<file path="src/rtl/sprite_ram_writer.sv">
// Sprite image loader: unpacks 2-bit pixels from host bytes and drives the
// write port of the sprite RAM, one pixel per clock in raster order.
module sprite_ram_writer #(
  parameter int WIDTH  = 110,
  parameter int HEIGHT = 59,
  parameter int ADDR_W = 13
) (
  input  logic              pixel_clk,
  input  logic              reset,
  input  logic              start,
  input  logic              abort,
  input  logic [7:0]        byte_in,
  input  logic              byte_valid,
  output logic              byte_ready,
  output logic              wr_en,
  output logic [ADDR_W-1:0] wr_addr,
  output logic [1:0]        wr_data,
  output logic              busy,
  output logic              done
);

  localparam int COL_W = (WIDTH > 1) ? $clog2(WIDTH) : 1;
  localparam int ROW_W = (HEIGHT > 1) ? $clog2(HEIGHT) : 1;
  localparam logic [COL_W-1:0]  COL_LAST = COL_W'(WIDTH - 1);
  localparam logic [ADDR_W-1:0] PIX_LAST = ADDR_W'(WIDTH * HEIGHT - 1);

  typedef enum logic [1:0] {IDLE, FETCH, WRITE, DONE} state_t;

  state_t            state_q, state_d;
  logic [COL_W-1:0]  col_q;
  logic [ROW_W-1:0]  row_q;
  logic [ADDR_W-1:0] pix_cnt_q;
  logic [ADDR_W-1:0] addr_q;
  logic [1:0]        slot_q;
  logic [7:0]        byte_q;
  logic              take_byte;

  // abort outranks a byte arriving in the same cycle
  assign take_byte = (state_q == FETCH) && byte_valid && !abort;

  always_ff @(posedge pixel_clk or posedge reset) begin
    if (reset) state_q <= IDLE;
    else       state_q <= state_d;
  end

  // NOTE: every variable in a combinational block gets a default first so no latch is inferred.
  always_comb begin
    state_d = state_q;
    unique case (state_q)
      IDLE:  if (start) state_d = FETCH;
      FETCH: begin
        if (abort)          state_d = IDLE;
        else if (take_byte) state_d = WRITE;
      end
      WRITE: begin
        if (abort)                       state_d = IDLE;
        else if (pix_cnt_q == PIX_LAST)  state_d = DONE;
        else if (slot_q == 2'd3)         state_d = FETCH;
      end
      DONE:  state_d = IDLE;
      default: state_d = IDLE;
    endcase
  end

  // NOTE: sequential state uses non-blocking assignments so every register samples pre-edge values.
  always_ff @(posedge pixel_clk or posedge reset) begin
    if (reset) begin
      col_q     <= '0;
      row_q     <= '0;
      pix_cnt_q <= '0;
      addr_q    <= '0;
      slot_q    <= '0;
      byte_q    <= '0;
    end else begin
      if (state_q == IDLE && start) begin
        col_q     <= '0;
        row_q     <= '0;
        pix_cnt_q <= '0;
        addr_q    <= '0;
      end
      if (take_byte) begin
        byte_q <= byte_in;
        slot_q <= '0;
      end
      if (state_q == WRITE) begin
        slot_q    <= slot_q + 2'd1;
        pix_cnt_q <= pix_cnt_q + 1'b1;
        addr_q    <= addr_q + 1'b1;
        if (col_q == COL_LAST) begin
          col_q <= '0;
          row_q <= row_q + 1'b1;
        end else begin
          col_q <= col_q + 1'b1;
        end
      end
    end
  end

  // Outputs decode registers only, so no input reaches an output combinationally.
  assign byte_ready = (state_q == FETCH);
  assign wr_en      = (state_q == WRITE);
  assign busy       = (state_q != IDLE);
  assign done       = (state_q == DONE);
  assign wr_addr    = addr_q;

  always_comb begin
    wr_data = byte_q[7:6];
    unique case (slot_q)
      2'd0: wr_data = byte_q[7:6];
      2'd1: wr_data = byte_q[5:4];
      2'd2: wr_data = byte_q[3:2];
      2'd3: wr_data = byte_q[1:0];
      default: wr_data = byte_q[7:6];
    endcase
  end

endmodule

</file>
<file path="config.mk">
export PLATFORM = asap7
export DESIGN_NAME = sprite_ram_writer
export DESIGN_NICKNAME = d
export VERILOG_FILES = /design/src/rtl/sprite_ram_writer.sv
export SDC_FILE = /design/constraint.sdc
export NUM_CORES = 1
export LEC_CHECK = 0
export ABC_AREA = 1
export BUFFER_PORTS_ARGS = -buffer_cell BUFx4_ASAP7_75t_R
export CORE_ASPECT_RATIO = 0.5
export CORE_MARGIN = 3
export CORE_UTILIZATION = 53
export CORNER = TC
export DETAILED_ROUTE_END_ITERATION = 16
export GPL_TIMING_DRIVEN = 0
export PLACE_DENSITY = 0.76
export SLEW_MARGIN = 20
export SYNTH_ARGS = -nofsm -noshare
export SYNTH_HDL_FRONTEND = slang
export SYNTH_SLANG_ARGS = --single-unit
</file>
<file path="constraint.sdc">
# times in ps, capacitances in fF
create_clock -name pixel_clk -period 230 [get_ports pixel_clk]
set_input_delay 34.5 -clock pixel_clk [delete_from_list [all_inputs] [get_ports pixel_clk]]
set_output_delay 34.5 -clock pixel_clk [all_outputs]
set_load 0.5 [all_outputs]
</file>
==> flow_results.xml, run 1 <==
<?xml version="1.0" encoding="UTF-8"?>
<metrics>
  <group name="cts">
    <metric name="insertion_delay_to_the_later_sink_of_the_worst_skew_pair" unit="ps">56</metric>
    <metric name="maximum_clock_path_buffer_count" unit="">2</metric>
    <metric name="numCtsBuffers" unit="">5</metric>
    <metric name="h-tree-depth" unit="">2</metric>
    <metric name="cts.sink_count" unit="">38</metric>
    <metric name="clk_transition_reported_paths" unit="ps">22</metric>
    <metric name="clockRootBuffer" unit="">BUFx4_ASAP7_75t_R</metric>
    <metric name="cts_tree" unit="">built</metric>
  </group>
  <group name="cells_and_area">
    <metric name="post_route_cells_drive_above_1_share" unit="%">35.9</metric>
    <metric name="finish.net_count" unit="">377</metric>
    <metric name="areaGrowthSynthToFinish" unit="%">36.6</metric>
    <metric name="n_fill_cell" unit="">298</metric>
    <metric name="multi_input_comb_area" unit="um2">17.5</metric>
    <metric name="regArea" unit="um2">14.4</metric>
    <metric name="num_antenna_cells" unit="">0</metric>
    <metric name="final_core_util" unit="%">76.3</metric>
  </group>
  <group name="place">
    <metric name="placement.io_buffers" unit="">30</metric>
    <metric name="dp_hpwl" unit="um">518</metric>
    <metric name="gp_congestion" unit="">0.543</metric>
  </group>
  <group name="drt">
    <metric name="drc_errors" unit="">0</metric>
    <metric name="wl" unit="um">722</metric>
    <metric name="first_iter_violations" unit="">34</metric>
    <metric name="drtAntennaViolNets" unit="">0</metric>
    <metric name="first_pass_iters" unit="">4</metric>
    <metric name="route.vias.total" unit="">2457</metric>
    <metric name="wirelength_per_cell" unit="um">1.78</metric>
    <metric name="detail_routed_via_count_per_cell" unit="">6.07</metric>
  </group>
  <group name="yosys">
    <metric name="synth.yosys.seq_area_share" unit="%">42.3</metric>
    <metric name="synthesis.area" unit="um2">34.1</metric>
    <metric name="postSynthRegisterBits" unit="">38</metric>
    <metric name="cell_type_with_the_largest_total_area_after_synthesis" unit="">DFFASRHQNx1_ASAP7_75t_R</metric>
    <metric name="synthArstFlopShare" unit="%">100</metric>
    <metric name="synth_top_cells_by_area" unit="">DFFASRHQNx1_ASAP7_75t_R, NOR2x1_ASAP7_75t_R, AO21x1_ASAP7_75t_R, INVx1_ASAP7_75t_R, NAND2x1_ASAP7_75t_R</metric>
    <metric name="synth.distinct_cells" unit="">32</metric>
    <metric name="synth_top_area_share" unit="%">42.3</metric>
    <metric name="syn-instance-count" unit="">255</metric>
    <metric name="synth.top_cells.by_count" unit="">NOR2x1_ASAP7_75t_R, INVx1_ASAP7_75t_R, DFFASRHQNx1_ASAP7_75t_R</metric>
    <metric name="synth.most_common_cell" unit="">NOR2x1_ASAP7_75t_R</metric>
    <metric name="yosysWarnings" unit="">1</metric>
    <metric name="synth-main-ff-cell" unit="">DFFASRHQNx1_ASAP7_75t_R</metric>
    <metric name="avgSynthCellArea" unit="um2">0.134</metric>
  </group>
  <group name="sta">
    <metric name="final-hold-violation-count" unit="">0</metric>
    <metric name="tightest_slew" unit="ps">74.1</metric>
    <metric name="worst_case_clock_skew" unit="ps">2.89</metric>
    <metric name="min_period_over_period" unit="%">120</metric>
    <metric name="tightest_slew_margin_relative_to_the_limit" unit="%">76.8</metric>
    <metric name="final_slew_violations" unit="">0</metric>
    <metric name="final.min_clock_period" unit="ps">276</metric>
    <metric name="report.final.setup_viol" unit="">17</metric>
    <metric name="post-route-worst-setup-slack" unit="ps">-45.8</metric>
    <metric name="rsz0062_at_grt" unit="">yes</metric>
    <metric name="max_freq" unit="MHz">3630</metric>
  </group>
  <group name="grt">
    <metric name="number_of_global_route_vias_before_repair" unit="">2285</metric>
    <metric name="grt_use_total" unit="%">4.18</metric>
    <metric name="grt_max_degree" unit="">25</metric>
    <metric name="first_pass_grt_wire_length" unit="um">1090</metric>
    <metric name="globalRoute.totalOverflow" unit="">0</metric>
  </group>
  <group name="die">
    <metric name="placeable_area" unit="um2">60.9</metric>
    <metric name="boundaryPins" unit="">32</metric>
    <metric name="floorplan.initialDensity" unit="%">55.9</metric>
    <metric name="die_h" unit="um">11.7</metric>
    <metric name="floorplan.die_area" unit="um2">202</metric>
    <metric name="row_count" unit="">20</metric>
    <metric name="die_w" unit="um">17.3</metric>
  </group>
  <group name="power_and_ir_drop">
    <metric name="post-layout-total-power" unit="mW">0.862</metric>
    <metric name="irDropWorstVdd" unit="mV">11.0</metric>
    <metric name="static-leakage-power" unit="nW">41.2</metric>
    <metric name="power.density_cell_area" unit="nW/um2">18500</metric>
  </group>
  <group name="job">
    <metric name="cap_viol_max_count" unit="">0</metric>
  </group>
  <group name="critical_path">
    <metric name="worstPathArrival" unit="ps">241</metric>
    <metric name="endpoint_kind" unit="">output port</metric>
    <metric name="crit_required" unit="ps">196</metric>
    <metric name="crit_path_cell_trace" unit="">BUFx3 -&gt; INVx3 -&gt; NOR2x2 -&gt; AO22x2 -&gt; OR3x1 -&gt; BUFx4f</metric>
    <metric name="crit_path_start_kind" unit="">flop</metric>
    <metric name="timing.critical_path.buf_inv" unit="">3</metric>
    <metric name="crit_path_max_fanout" unit="">4</metric>
    <metric name="delay_heaviest_family_cp" unit="">buffers and inverters</metric>
    <metric name="worstSetupPathType" unit="">reg2out</metric>
    <metric name="critPathMaxStageDelay" unit="ps">58</metric>
    <metric name="cp_slowest_cell" unit="">DFFASRHQNx1_ASAP7_75t_R</metric>
  </group>
  <group name="status">
    <metric name="violated_checks" unit="">negative setup slack</metric>
    <metric name="run_status" unit="">finished, violations left</metric>
  </group>
  <group name="worst_hold_path">
    <metric name="worst_hold_check_path_type" unit="">in2reg</metric>
  </group>
</metrics>
## cells by family (layout without fill, tap and decap cells)
| logic type | Yosys count | count (layout) | share of synthesized area (%) |
|---|---|---|---|
| AOI/OAI and AO/OA | 55 | 55 | 17.6 |
| DFF | 38 | 38 | 42.3 |
| other | 1 | 38 | 0.128 |
| buffers and inverters | 52 | 125 | 8.95 |
| xor gates and xnor gates | 1 | 1 | 0.471 |
| and+or+nand+nor | 108 | 108 | 30.6 |
## final timing paths
check                       startpoint           to  slack (ps)  cells past startpoint
max in group asynchronous        reset  wr_addr[12]         152                      4
min in group asynchronous        reset    byte_q[4]          13                      3
hold / removal              byte_in[6]    byte_q[6]           4                      2
setup reg to reg            state_q[1]   wr_addr[4]         -10                      7
hold reg to reg            wr_addr[10]  wr_addr[10]          72                      2
setup / recovery             slot_q[1]   wr_data[1]         -46                      6
## where the power goes
part | internal, mW | switching [mW]
registers | 0.193 | 0.0357
clock network | 0.0827 | 0.0656
logic | 0.261 | 0.224
## stage by stage
step / hold slack (ps) / cells / setup TNS [ps] / instance area (um2) / setup slack [ps]
after floorplan: 42.4 / 292 / -2.66 / 35.7 / -1.46
after global placement: 66.8 / 362 / -148 / 39.9 / -17.9
after detailed placement: 60.2 / 363 / -223 / 40.2 / -20.5
after CTS: 2.57 / 385 / -149 / 43.5 / -46.0
after global routing: 1.40 / 405 / -294 / 46.5 / -53.1
final: 3.51 / 405 / -165 / 46.5 / -45.8
## registers in the layout (all words and copies together), names as in the netlist
signal and flops:
byte_q 8, pix_cnt_q 13, slot_q 2, state_q 2, wr_addr 13
## layout by cell type (no fill, tap or decap), types with 4 or more instances in the layout
master | Yosys | routed
NAND2x1_ASAP7_75t_R | 16 | 16
BUFx3_ASAP7_75t_R | 2 | 23
NOR2x2_ASAP7_75t_R | 4 | 18
AND2x2_ASAP7_75t_R | 9 | 8
OAI21x1_ASAP7_75t_R | 8 | 8
AND3x1_ASAP7_75t_R | 11 | 9
DFFASRHQNx1_ASAP7_75t_R | 38 | 38
AOI22x1_ASAP7_75t_R | 7 | 7
TIEHIx1_ASAP7_75t_R | 1 | 38
NAND2x2_ASAP7_75t_R | 5 | 5
BUFx4_ASAP7_75t_R | 1 | 29
INVx1_ASAP7_75t_R | 40 | 37
NOR2x1_ASAP7_75t_R | 52 | 38
BUFx4f_ASAP7_75t_R | 1 | 4
BUFx6f_ASAP7_75t_R | 2 | 17
AO21x1_ASAP7_75t_R | 20 | 20
AOI21x1_ASAP7_75t_R | 10 | 10
## layer usage
layer / global-route usage (%) / wire [um] / share of wire, %
M7: 0 / 0 / 0
M3: 8.05 / 349 / 48
M6: 0 / 0 / 0
M4: 2.79 / 99 / 14
M2: 8.57 / 258 / 36
M5: 0.959 / 13 / 1.8
## final cells by class
cell class / count / share of cell area [%]
tie: 38 / 3.57
buffer: 9 / 2.98
sequential: 38 / 31.0
timing repair buffer: 65 / 15.6
clock buffer: 8 / 2.23
tap: 40 / 2.51
inverter: 43 / 4.51
multi-input combinational: 164 / 37.6
## worst register-to-register path: cells and delay by family (launching register included)
kind / cells / stage delay [ps]
compound gates: 1 / 19
buf+inv: 4 / 89
flops: 1 / 77
simple gates: 2 / 40
## timing repair
action	in CTS	in global routing
pin swaps	4	14
endpoints found under the setup margin	33	26
cloned	1	2
gates resized for setup	37	26
hold buffers	1	0
setup buffers	12	18
hold endpoints to repair	14	0
Power figures use the tool's default switching activity.
==> run 2: changes to the inputs <==
- BUFFER_PORTS_ARGS: -buffer_cell BUFx4_ASAP7_75t_R -> unset
- CORE_UTILIZATION: 53 -> 57
- DONT_BUFFER_PORTS: unset -> 1
==> run 2 against run 1 <==
Net effect:
- the flow finishes with violations (negative hold slack, negative setup slack)
- global-route usage rose by 0.13 points
- via count fell by 1.3%
- largest cell class unchanged
- die area fell by 4.0%
- first-iteration DRC count rose by 24%
- core utilization fell by 0.33 points
- register-to-register slack improved by 8 ps
- fmax rose by 8.0%
- largest power group unchanged
- worst hold slack got worse by 4.0 ps
- highest routed layer unchanged
- combinational power fell by 20%
- design area fell by 9.0%
==> flow_results.xml, run 2 (synthesis gave the netlist of run 1 again) <==
<?xml version="1.0" encoding="UTF-8"?>
<metrics>
  <group name="sta">
    <metric name="worst_case_clock_skew" unit="ps">3.36</metric>
    <metric name="rsz0062_at_grt" unit="">yes</metric>
    <metric name="tightest_slew_margin_relative_to_the_limit" unit="%">64.4</metric>
    <metric name="final-hold-violation-count" unit="">1</metric>
    <metric name="final.min_clock_period" unit="ps">255</metric>
    <metric name="hold_slack" unit="ps">-0.447</metric>
    <metric name="min_period_over_period" unit="%">111</metric>
    <metric name="report.final.setup_viol" unit="">5</metric>
    <metric name="tns" unit="ps">-58.2</metric>
    <metric name="max_freq" unit="MHz">3920</metric>
    <metric name="post-route-worst-setup-slack" unit="ps">-25.3</metric>
    <metric name="final_slew_violations" unit="">0</metric>
    <metric name="tightest_slew" unit="ps">114</metric>
  </group>
  <group name="power_and_ir_drop">
    <metric name="sequentialPowerShare" unit="%">29.6</metric>
    <metric name="irDropWorstVdd" unit="mV">9.80</metric>
    <metric name="static-leakage-power" unit="nW">32.8</metric>
    <metric name="power_switching" unit="mW">0.294</metric>
    <metric name="power.combinational.fraction" unit="%">51.5</metric>
    <metric name="post-layout-total-power" unit="mW">0.748</metric>
    <metric name="power_report.internal_total" unit="mW">0.454</metric>
    <metric name="p_clk_share" unit="%">18.8</metric>
    <metric name="power.density_cell_area" unit="nW/um2">17700</metric>
    <metric name="switching_share" unit="%">39.3</metric>
  </group>
  <group name="cts">
    <metric name="cts.sink_count" unit="">38</metric>
    <metric name="h-tree-depth" unit="">2</metric>
    <metric name="numCtsBuffers" unit="">5</metric>
    <metric name="insertion_delay_to_the_later_sink_of_the_worst_skew_pair" unit="ps">56</metric>
    <metric name="clk_transition_reported_paths" unit="ps">23</metric>
    <metric name="clockRootBuffer" unit="">BUFx4_ASAP7_75t_R</metric>
    <metric name="maximum_clock_path_buffer_count" unit="">2</metric>
    <metric name="cts_tree" unit="">built</metric>
  </group>
  <group name="place">
    <metric name="gp_congestion" unit="">0.543</metric>
    <metric name="placement.io_buffers" unit="">0</metric>
    <metric name="place_inst" unit="">331</metric>
    <metric name="placement.cell_area" unit="um2">36.9</metric>
    <metric name="dp_hpwl" unit="um">495</metric>
  </group>
  <group name="die">
    <metric name="placeable_area" unit="um2">55.7</metric>
    <metric name="row_count" unit="">19</metric>
    <metric name="floorplan.die_area" unit="um2">194</metric>
    <metric name="boundaryPins" unit="">32</metric>
    <metric name="floorplan.initialDensity" unit="%">61.2</metric>
    <metric name="die_h" unit="um">11.5</metric>
    <metric name="die_w" unit="um">16.9</metric>
  </group>
  <group name="cells_and_area">
    <metric name="finish.net_count" unit="">356</metric>
    <metric name="n_fill_cell" unit="">265</metric>
    <metric name="areaGrowthSynthToFinish" unit="%">24.2</metric>
    <metric name="post_route_cells_drive_above_1_share" unit="%">28.5</metric>
    <metric name="final_cell_area" unit="um2">42.3</metric>
    <metric name="mostFrequentLayoutCell" unit="">NOR2x1_ASAP7_75t_R</metric>
    <metric name="layoutNonFillerInstCount" unit="">382</metric>
    <metric name="layout_common_cells" unit="">NOR2x1_ASAP7_75t_R, DFFASRHQNx1_ASAP7_75t_R, TIEHIx1_ASAP7_75t_R, INVx1_ASAP7_75t_R, BUFx2_ASAP7_75t_R</metric>
    <metric name="num_antenna_cells" unit="">0</metric>
  </group>
  <group name="drt">
    <metric name="wirelength_per_cell" unit="um">1.84</metric>
    <metric name="drc_errors" unit="">0</metric>
    <metric name="first_pass_iters" unit="">4</metric>
    <metric name="detail_routed_via_count_per_cell" unit="">6.35</metric>
    <metric name="route.vias.total" unit="">2424</metric>
    <metric name="wl" unit="um">702</metric>
    <metric name="detailroute.wirelength.m4" unit="um">108</metric>
    <metric name="route.m3.wl" unit="um">328</metric>
    <metric name="first_iter_violations" unit="">42</metric>
    <metric name="wirelength_m2" unit="um">249</metric>
    <metric name="drtAntennaViolNets" unit="">0</metric>
  </group>
  <group name="grt">
    <metric name="globalRoute.totalOverflow" unit="">0</metric>
    <metric name="number_of_global_route_vias_before_repair" unit="">2251</metric>
    <metric name="first_pass_grt_wire_length" unit="um">1110</metric>
    <metric name="grt_max_degree" unit="">26</metric>
    <metric name="grt_use_total" unit="%">4.30</metric>
  </group>
  <group name="critical_path">
    <metric name="worstSetupPathType" unit="">reg2out</metric>
    <metric name="crit_path_max_fanout" unit="">3</metric>
    <metric name="crit_path_start_kind" unit="">flop</metric>
    <metric name="endpoint_kind" unit="">output port</metric>
    <metric name="worstPathArrival" unit="ps">221</metric>
    <metric name="crit_required" unit="ps">196</metric>
  </group>
  <group name="job">
    <metric name="cap_viol_max_count" unit="">0</metric>
  </group>
  <group name="status">
    <metric name="violated_checks" unit="">negative hold slack, negative setup slack</metric>
    <metric name="run_status" unit="">finished, violations left</metric>
  </group>
  <group name="worst_hold_path">
    <metric name="worst_hold_check_path_type" unit="">in2async</metric>
  </group>
</metrics>
## run 2: cell types whose count changed in the layout (fill, tap and decap cells not counted), moves of 2 or more
cell,delta
NOR2x1_ASAP7_75t_R,+10
BUFx6f_ASAP7_75t_R,-9
BUFx4_ASAP7_75t_R,-23
NOR2x2_ASAP7_75t_R,-10
BUFx4f_ASAP7_75t_R,-2
BUFx8_ASAP7_75t_R,-2
BUFx3_ASAP7_75t_R,-3
AND3x1_ASAP7_75t_R,+2
AND3x2_ASAP7_75t_R,-2
BUFx2_ASAP7_75t_R,+19
## run 2: power groups by stage
| stage | clock [mW] | sequential, mW | combinational, mW |
|---|---|---|---|
| 2_1_floorplan | 0 | 0.225 | 0.248 |
| 3_3_place_gp | 0 | 0.228 | 0.279 |
| 3_5_place_dp | 0 | 0.228 | 0.282 |
| 4_1_cts | 0.143 | 0.222 | 0.342 |
| 5_1_grt | 0.148 | 0.224 | 0.407 |
| 6_report | 0.141 | 0.222 | 0.386 |
## run 2: layout make-up
| class | count | area (um2) | area share, % |
|---|---|---|---|
| Multi-Input combinational cell | 164 | 16.9 | 39.9 |
| Sequential cell | 38 | 14.4 | 34.0 |
| Timing Repair Buffer | 44 | 3.88 | 9.17 |
| Inverter | 43 | 2.07 | 4.89 |
| Tie cell | 38 | 1.66 | 3.93 |
| Buffer | 9 | 1.36 | 3.20 |
| Tap cell | 38 | 1.11 | 2.62 |
| Clock buffer | 8 | 0.962 | 2.27 |
## run 2: metrics by stage
stage	util, %	hold WS, ps	setup slack, ps
after floorplan	-	42.4	-1.46
after global placement	66.1	42.7	-15.5
after detailed placement	66.4	42.7	-17.5
after CTS	72.8	0.914	-27.1
after global routing	76.0	0.414	-31.4
final	76.0	-0.447	-25.3
## run 2: per-layer routing
metal  track usage (%)  part of all wire [%]  vias to the layer above
M2                8.97                    35                     1324
M7                   0                     0                        -
M3                7.90                    47                      141
M4                3.21                    15                       19
M6                   0                     0                        0
M1                   -                     -                      940
M5                1.08                   2.1                        0
## run 2: repair_timing
action                                  in CTS  in global routing
resized for setup                           15                 11
hold buffers                                19                  0
endpoints found under the setup margin      32                 16
pin swaps                                    3                 11
endpoints found under the hold margin       36                  0
gates cloned                                 0                  1
setup buffers                                8                 15
## run 2: path summary, 6_finish.rpt
kind | from | endpoint | slack, ps | depth (start not counted)
max | slot_q[1] | wr_data[1] | -25 | 5
min | reset | byte_q[1] | -0.4 | 2
max reg2reg | state_q[0] | byte_q[1] | -2 | 8
min reg2reg | wr_addr[10] | wr_addr[10] | 70 | 2
max in group asynchronous | reset | wr_addr[5] | 158 | 3
min in group pixel_clk | byte_valid | state_q[0] | 11 | 4
## run 2: worst max-delay path, cell delays in order, from the launching register on
cell and delay [ps]:
DFFASRHQNx1_ASAP7_75t_R 59, BUFx3_ASAP7_75t_R 27, INVx3_ASAP7_75t_R 11, NOR2x2_ASAP7_75t_R 10, AO22x1_ASAP7_75t_R 27, OR3x1_ASAP7_75t_R 30
